File: src/rtl/spi_controller.sv
// SPI mode-0 write-only controller: sends one 16-bit frame {1, addr[6:0], data[7:0]}
// per accepted start, MSB first, then holds nCS high for a minimum gap.
// All outputs come straight from flops so nCS/SCLK cannot glitch.
module spi_controller #(
  parameter int unsigned CLK_DIV    = 4,
  parameter int unsigned GAP_CYCLES = 4
) (
  input  logic       clk,
  input  logic       rst,
  input  logic       start,
  input  logic [6:0] addr,
  input  logic [7:0] data,
  output logic       busy,
  output logic       done,
  output logic       nCS,
  output logic       SCLK,
  output logic       COPI
);

  localparam int unsigned CntW = $clog2(CLK_DIV + 1);
  localparam int unsigned GapW = $clog2(GAP_CYCLES + 1);
  localparam logic [CntW-1:0] CntLast = CntW'(CLK_DIV - 1);
  localparam logic [GapW-1:0] GapLast = GapW'(GAP_CYCLES - 1);

  typedef enum logic [2:0] {
    StIdle,
    StSetup,
    StShiftHi,
    StShiftLo,
    StGap
  } state_e;

  state_e          state_q, state_d;
  logic [CntW-1:0] cnt_q, cnt_d;
  logic [GapW-1:0] gap_q, gap_d;
  logic [3:0]      bit_q, bit_d;
  logic [15:0]     shreg_q, shreg_d;
  logic            busy_q, busy_d;
  logic            done_q, done_d;
  logic            ncs_q, ncs_d;
  logic            sclk_q, sclk_d;
  logic            copi_q, copi_d;

  // Sequencer: phase timing, bit count and frame shifting.
  always_comb begin
    state_d = state_q;
    cnt_d   = cnt_q;
    gap_d   = gap_q;
    bit_d   = bit_q;
    shreg_d = shreg_q;
    done_d  = 1'b0;
    unique case (state_q)
      StIdle: begin
        if (start) begin
          state_d = StSetup;
          shreg_d = {1'b1, addr, data};
          cnt_d   = '0;
          gap_d   = '0;
          bit_d   = '0;
        end
      end
      StSetup: begin
        if (cnt_q == CntLast) begin
          state_d = StShiftHi;
          cnt_d   = '0;
        end else begin
          cnt_d = cnt_q + 1'b1;
        end
      end
      StShiftHi: begin
        if (cnt_q == CntLast) begin
          // Falling SCLK edge: the only place the next bit is presented.
          state_d = StShiftLo;
          cnt_d   = '0;
          shreg_d = {shreg_q[14:0], 1'b0};
        end else begin
          cnt_d = cnt_q + 1'b1;
        end
      end
      StShiftLo: begin
        if (cnt_q == CntLast) begin
          cnt_d = '0;
          // The 16th low phase doubles as nCS hold time.
          if (bit_q == 4'd15) begin
            state_d = StGap;
            gap_d   = '0;
          end else begin
            state_d = StShiftHi;
            bit_d   = bit_q + 1'b1;
          end
        end else begin
          cnt_d = cnt_q + 1'b1;
        end
      end
      StGap: begin
        if (gap_q == GapLast) begin
          state_d = StIdle;
          done_d  = 1'b1;
        end else begin
          gap_d = gap_q + 1'b1;
        end
      end
      default: state_d = StIdle;
    endcase
  end

  // Output decode from the next state so the registered pins line up with the state.
  always_comb begin
    ncs_d  = 1'b1;
    sclk_d = 1'b0;
    copi_d = 1'b0;
    busy_d = 1'b0;
    unique case (state_d)
      StSetup, StShiftLo: begin
        ncs_d  = 1'b0;
        copi_d = shreg_d[15];
        busy_d = 1'b1;
      end
      StShiftHi: begin
        ncs_d  = 1'b0;
        sclk_d = 1'b1;
        copi_d = shreg_d[15];
        busy_d = 1'b1;
      end
      StGap: busy_d = 1'b1;
      default: ;
    endcase
  end

  // State and output registers with synchronous reset.
  always_ff @(posedge clk) begin
    if (rst) begin
      state_q <= StIdle;
      cnt_q   <= '0;
      gap_q   <= '0;
      bit_q   <= '0;
      shreg_q <= '0;
      busy_q  <= 1'b0;
      done_q  <= 1'b0;
      ncs_q   <= 1'b1;
      sclk_q  <= 1'b0;
      copi_q  <= 1'b0;
    end else begin
      state_q <= state_d;
      cnt_q   <= cnt_d;
      gap_q   <= gap_d;
      bit_q   <= bit_d;
      shreg_q <= shreg_d;
      busy_q  <= busy_d;
      done_q  <= done_d;
      ncs_q   <= ncs_d;
      sclk_q  <= sclk_d;
      copi_q  <= copi_d;
    end
  end

  assign busy = busy_q;
  assign done = done_q;
  assign nCS  = ncs_q;
  assign SCLK = sclk_q;
  assign COPI = copi_q;

endmodule

File: config.mk
export PLATFORM = asap7
export DESIGN_NAME = spi_controller
export DESIGN_NICKNAME = d
export VERILOG_FILES = /design/src/rtl/spi_controller.sv
export SDC_FILE = /design/constraint.sdc
export NUM_CORES = 1
export LEC_CHECK = 0
export ABC_AREA = 1
export BUFFER_PORTS_ARGS = -buffer_cell BUFx2_ASAP7_75t_R
export CAP_MARGIN = 20
export CORE_MARGIN = 1
export CORE_UTILIZATION = 58
export CORNER = WC
export CTS_BUF_LIST = BUFx4_ASAP7_75t_R BUFx8_ASAP7_75t_R BUFx16f_ASAP7_75t_R
export DETAILED_ROUTE_END_ITERATION = 8
export PLACE_DENSITY = 0.81
export RECOVER_POWER = 25
export SYNTH_ARGS = -nofsm -noshare
export SYNTH_HDL_FRONTEND = slang
export SYNTH_SLANG_ARGS = --single-unit
File: constraint.sdc
# times in ps, capacitances in fF
create_clock -name clk -period 460 [get_ports clk]
set_clock_uncertainty 5 [all_clocks]
set_input_delay 115 -clock clk [delete_from_list [all_inputs] [get_ports clk]]
set_output_delay 115 -clock clk [all_outputs]
set_load 0.5 [all_outputs]
==> impl_summary.txt, run 1 <==
----------------------------------------------------
[Outcome]
  Outcome ... completed

[Layout]
  Diode count ... 0
  P&R area growth vs syn ... 11.9%
  Most frequent cells in the layout ... INVx1 (39), DFFHQNx1 (34), NAND2x1 (29)
  Most common cell after layout, fill and taps aside ... INVx1
  Final cell count without fillers ... 283
  Final nets ... roughly 250
  Fraction of layout cells with a size suffix above 1 ... 0.230
  Post-layout utilization of the core ... 0.684

[Critical path]
  Number of buffer and inverter instances along the worst setup path ... 0
  Category of the most critical setup path ... register to register
  Maximum cell stage delay along the critical path ... 112 ps
  CP Cell Sequence ... NAND2x1, NOR2x1, AND2x4, NOR2x2, NAND2x2, NAND2x2, AND2x4
  CP Launch Type ... register
  Worst reg2reg path depth ... 7
  Slowest cell on the critical path ... DFFHQNx1
  Top delay family on crit path ... simple AND/OR/NAND/NOR gates
  Launching point of the worst reg2reg path ... state_q[1]
  Arrival time of data at the critical path endpoint ... 482 ps
  Req. time, crit path ... slightly above 500 ps
  Largest fanout on the critical path ... 8
  Reg2reg end ... nCS
  Worst setup slack for register-to-register paths ... 34 ps
  Critical path capture point type ... register

[CTS]
  TritonCTS clock tree ... built
  Clk root buf ... BUFx4
  Count of clock tree sinks ... 34
  Clock latency on the worst-skew pair ... 78 ps
  Setup Fix Bufs, Post-CTS ... 0
  Cts repair resizes ... 0
  CTS clk-pin slew, worst paths ... 32 ps
  CTS buffer count ... 5
  Total number of H-tree levels ... 2
  Maximum buffer depth of the clock tree ... 2
  Post-cts hold buffer count ... 0

[Synth]
  Synthesis-stage register bit count ... 34
  Number of instances in the synthesized netlist ... 210
  Synth Warn # ... 1
  Total standard cell area after synthesis ... 26.7 sq um
  Syn_nets ... about 230
  Sequential share of the synthesized area ... 0.371
  Count of different cell masters after synthesis ... 22
  Mean Syn Cell Area ... 0.127 sq um

[Routing]
  Post-route DRC ... 0
  Initial drt markers ... 17
  Avg Vias per Cell ... approximately 5.9
  Antenna violation net count after detailed routing ... 0
  Router iterations before antenna repair ... 3
  Routed vias ... 1,665
  Wire per inst ... 1.38 um
  Total Wirelength ... roughly 390 um

[Global route]
  Maximum number of pins on one net before global-route repair ... 17
  Global-route wire length before repair ... 682 um
  M4 Use GR ... 0.0268
  GR M2 Demand/Resource ... 0.130
  Top Usage Layer GRT ... M3
  Global-route M3 utilization ... 0.149
  Total Routing Usage GR ... 0.0699
  Global-route congestion overflow total ... 0
  Vias in the first global route ... 1,686

[Worst hold path]
  Path type of the worst min-delay path ... input pin to register
  Worst hold endpoint ... shreg_q[7]
  Hold_sp ... data[7]
  Number of cells on the worst hold path ... 3

[Floorplan]
  Horizontal die dimension ... 8.79 um
  Die Area ... 77.2 sq um
  Starting Density ... 0.611
  Die Y ... around 8.8 um
  Core outline area ... 43.7 sq um
  # rows ... 24
  Ports placed on the boundary ... 23

[Placement]
  DP HPWL ... 309 um
  Number of placed instances with taps included ... between 200 and 300
  Routability Congestion ... 0.496
  IO Port Bufs ... 22

[STA]
  Total negative slack for setup checks ... 0 ps
  Peak Freq ... 2.35 GHz
  Tcrit/Tclk final ... 0.926
  Final setup vio count ... 0
  Final hold vios ... 0
  Tmin final ... about 430 ps
  Worst-case headroom to the max-slew limit ... 0.527
  RSZ-0062 raised after global routing ... false
  Final slew viol count ... 0
  Worst Tran Pin Value ... 151 ps

[Pwr]
  Static leakage power ... around 330 nW
  Maximum vdd drop ... around 1.2 mV
  Power density cells ... approximately 4500 nW/um^2

[Job]
  Number of maximum-capacitance constraint violations ... 0

----------------------------------------------------
[final cells by class]
class                   count  area, sq um
clock buffers               5        0.510
clock inverters             2        0.117
repair buffers             26         2.00
fillers                   253         13.8
multi-input cells         127         14.2
well taps                  48         1.40
inverters                  41         1.82
flip-flops and latches     34         9.91
[per-stage QoR]
stage	cell area, sq um	total power, mW	worst slack, ps	hold WS, ps
6_report	29.9	0.135	34.0	60.8
4_1_cts	30.0	0.136	47.9	59.6
3_3_place_gp	29.4	0.0999	54.5	76.1
3_5_place_dp	29.4	0.100	48.3	77.6
2_1_floorplan	26.7	0.0961	58.4	73.9
5_1_grt	29.9	0.139	21.0	57.5
[how the worst max path moves through the flow]
stage	from	to	slack, ps	depth (start not counted)
final	state_q[1]	nCS	34	7
after global routing	state_q[1]	COPI	21	7
after CTS	state_q[1]	COPI	48	7
after detailed placement	state_q[1]	COPI	48	7
after global placement	state_q[1]	COPI	54	7
after floorplan	state_q[1]	nCS	58	7
[sequential cells by signal, summed over array words and instances, names as in the netlist]
register and cells:
COPI 1, SCLK 1, bit_q 4, busy 1, cnt_q 3, done 1
gap_q 3, nCS 1, shreg_q 16, state_q 3
[power by group]
part	leakage [nW]	internal, mW	switching (mW)	total, mW
Sequential	90.6	0.0727	0.00127	0.0740
Clock	9.67	0.0162	0.0216	0.0378
Combinational	227	0.00912	0.0140	0.0233
[worst reg2reg max path, delay by kind of cell, from the launching register on]
family           cells  stage delay, ps
DFF                  1             112
and+or+nand+nor      7             294
[layer usage]
| metal | share of wire | vias to the layer above | wire length [um] |
|---|---|---|---|
| M1 | - | 717 | - |
| M2 | 0.37 | 881 | 145 |
| M3 | 0.51 | 51 | 201 |
| M4 | 0.064 | 16 | 25 |
| M5 | 0.046 | 0 | 18 |
| M6 | 0 | 0 | 0 |
| M7 | 0 | - | 0 |
[cells by family (layout without fill, tap and decap cells)]
| kind of cell | Yosys count | after routing | synth area share |
|---|---|---|---|
| AOI/OAI and AO/OA | 58 | 58 | 0.258 |
| xor gates and xnor gates | 2 | 2 | 0.0120 |
| buffers and inverters | 49 | 74 | 0.0971 |
| DFF | 34 | 34 | 0.371 |
| and+or+nand+nor | 67 | 67 | 0.262 |
[synth_stat cells]
master	number	share of area
AND2x4	3	0.016
NOR2x1	11	0.036
XOR2x2	2	0.012
OA21x2	2	0.0076
AOI22x1	14	0.076
NAND3x1	8	0.048
INVx2	2	0.0044
DFFHQNx1	34	0.37
AND5x1	1	0.0044
OR3x1	1	0.0033
BUFx12f	1	0.0098
NOR2x2	2	0.011
AOI21x1	25	0.11
AND2x2	6	0.020
OAI21x1	8	0.035
INVx1	39	0.064
BUFx2	7	0.019
AO21x1	8	0.026
NAND2x2	4	0.022
NAND2x1	28	0.092
OA211x2	1	0.0044
AND3x1	3	0.0098
Power figures use the tool's default switching activity.
==> inputs of run 2 (changes only) <==
--- a/config.mk
+++ b/config.mk
@@ -11,7 +11,6 @@
 export CORE_MARGIN = 1
 export CORE_UTILIZATION = 58
 export CORNER = WC
-export CTS_BUF_LIST = BUFx4_ASAP7_75t_R BUFx8_ASAP7_75t_R BUFx16f_ASAP7_75t_R
 export DETAILED_ROUTE_END_ITERATION = 8
 export PLACE_DENSITY = 0.81
 export RECOVER_POWER = 25
==> run 2 against run 1 <==
Effect of this change: core utilization up 0.33 points; maximum frequency fell by 0.76%; largest power group unchanged; routed wire length unchanged; critical path type unchanged; clock-buffer cell count up 2; first-iteration DRC count grew 18%; hold slack lost 5.3 ps; power rose by 5.1%.
==> impl_summary.txt, run 2 (synthesis results as in run 1) <==
----------------------------------------------------
[Layout]
  P&R area growth vs syn ... 12.5%
  Final nets ... 253 (unchanged)
  Most common cell after layout, fill and taps aside ... INVx1
  Final cell count without fillers ... 283 (unchanged)
  Final cell area excluding filler cells ... 30.1 sq um (+0.49%)
  Flip-flop count of the largest register, all copies and words added ... 16 (unchanged)
  Register with the most flip-flops ... shreg_q
  Diode count ... 0 (unchanged)
  Largest registers ... shreg_q: 16 flops, bit_q: 4 flops
  Most frequent cells in the layout ... INVx1 (39), DFFHQNx1 (34), NAND2x1 (29)
  Fraction of layout cells with a size suffix above 1 ... 0.230 (unchanged)
  Fill cells ... 249 (-1.6%)

[Critical path]
  Worst reg2reg path depth ... 7 (unchanged)
  Launching point of the worst reg2reg path ... state_q[1]
  CP Launch Type ... register
  Last element of the critical path ... nCS
  Category of the most critical setup path ... register to register
  Arrival time of data at the critical path endpoint ... 484 ps (+2 ps)
  Reg2reg end ... nCS
  Origin of the worst setup path ... state_q[1]
  Req. time, crit path ... 515 ps (about the same)
  Largest fanout on the critical path ... 8 (unchanged)
  Critical path capture point type ... register
  Worst setup slack for register-to-register paths ... 31 ps (-3 ps)

[CTS]
  Clock latency on the worst-skew pair ... 78 ps (about the same)
  TritonCTS clock tree ... built
  CTS clk-pin slew, worst paths ... 50 ps (+18 ps)
  Setup Fix Bufs, Post-CTS ... 0 (unchanged)
  Total number of H-tree levels ... 2 (unchanged)
  CTS buffer count ... 5 (unchanged)
  Clk root buf ... BUFx2
  Count of clock tree sinks ... 34 (unchanged)
  Cts repair resizes ... 0 (unchanged)
  Maximum buffer depth of the clock tree ... 2 (unchanged)
  Post-cts hold buffer count ... 0 (unchanged)

[Pwr]
  Total power ... 0.142 mW (+5.1%)
  Power density cells ... 4720 nW/um^2 (+4.6%)
  Maximum vdd drop ... 0.933 mV (-22%)
  Static leakage power ... 331 nW (+1.1%)

[Floorplan]
  Die Area ... 77.2 sq um (unchanged)
  Starting Density ... 0.611 (unchanged)
  # rows ... 24 (unchanged)
  Horizontal die dimension ... 8.79 um (unchanged)
  Die Y ... 8.79 um (unchanged)
  Ports placed on the boundary ... 23 (unchanged)
  Core outline area ... 43.7 sq um (unchanged)

[Routing]
  Wire per inst ... 1.38 um (unchanged)
  Total Wirelength ... 391 um (unchanged)
  Router iterations before antenna repair ... 3 (unchanged)
  Avg Vias per Cell ... 5.84 (-0.72%)
  Antenna violation net count after detailed routing ... 0 (unchanged)
  Routed vias ... 1,653 (-0.72%)
  Initial drt markers ... 20 (+3)
  Post-route DRC ... 0 (unchanged)

[Global route]
  Global-route wire length before repair ... 676 um (-0.88%)
  Global-route congestion overflow total ... 0 (unchanged)
  Vias in the first global route ... 1,680 (-0.36%)
  Maximum number of pins on one net before global-route repair ... 17 (unchanged)
  Total Routing Usage GR ... 0.0691 (-0.000848)

[STA]
  Tcrit/Tclk final ... 0.933 (+0.00708)
  Peak Freq ... 2.33 GHz (-0.76%)
  Total negative slack for setup checks ... 0 ps (unchanged)
  Worst Tran Pin Value ... 152 ps (+1.03 ps)
  Tmin final ... 429 ps (+3.26 ps)
  RSZ-0062 raised after global routing ... false
  Worst-case headroom to the max-slew limit ... 0.524 (-0.00322)
  Hold Worst Slack ... 55.5 ps (-5.30 ps)
  Final setup vio count ... 0 (unchanged)
  Final slew viol count ... 0 (unchanged)
  Final hold vios ... 0 (unchanged)

[Worst hold path]
  Path type of the worst min-delay path ... input pin to register

[Outcome]
  Outcome ... completed

[Job]
  Number of maximum-capacitance constraint violations ... 0 (unchanged)

[Placement]
  Routability Congestion ... 0.496 (unchanged)
  Number of placed instances with taps included ... 276 (unchanged)
  DP HPWL ... 309 um (unchanged)
  Cell area after placement ... 29.4 sq um (unchanged)
  IO Port Bufs ... 22 (unchanged)

----------------------------------------------------
run 2: cell types whose count changed in the layout (fill, tap and decap cells not counted), sizes merged:
cell,before,now
BUF,31,33
INV,43,41
run 2: layer usage:
metal  wire [um]  GRT usage  share of wire  vias to the layer above
M1             -          -              -                      717
M2           149      0.127           0.38                      876
M3           199      0.149           0.51                       41
M4            23     0.0268          0.059                       19
M5            18     0.0331          0.046                        0
M6             0          0              0                        0
M7             0          0              0                        -
run 2: area by class of cell:
class | count | area (sq um) | share of cell area
inverter | 41 | 1.82 | 0.0606
tap | 48 | 1.40 | 0.0465
timing repair buffer | 26 | 2.00 | 0.0664
clock buffer | 7 | 0.773 | 0.0257
sequential | 34 | 9.91 | 0.330
multi-input combinational | 127 | 14.2 | 0.471
run 2: worst max-delay path, cell delays in order, from the launching register on:
cell and delay, ps:
DFFHQNx1 116, NAND2x1 59, NOR2x1 51, AND2x4 44
NOR2x2 40, NAND2x2 29, NAND2x2 31, AND2x4 35
run 2: power by group:
| part | switching, mW | internal [mW] | total (mW) |
|---|---|---|---|
| registers | 0.00128 | 0.0723 | 0.0737 |
| logic | 0.0139 | 0.00912 | 0.0233 |
| clock network | 0.0222 | 0.0229 | 0.0451 |
| total | 0.0374 | 0.104 | 0.142 |
run 2: how the worst min path moves through the flow:
stage,end,depth (start not counted),start
floorplan,bit_q[3],1,bit_q[3]
global placement,bit_q[3],1,bit_q[3]
detailed placement,bit_q[3],1,bit_q[3]
CTS,shreg_q[5],3,data[5]
global route,shreg_q[5],3,data[5]
finish,shreg_q[7],3,data[7]
run 2: metrics by stage:
step / util / worst slack [ps]
detailed placement: 0.671 / 48.3
finish: 0.688 / 30.7
global route: 0.688 / 17.5
global placement: 0.671 / 54.5
CTS: 0.689 / 44.1
floorplan: - / 58.4
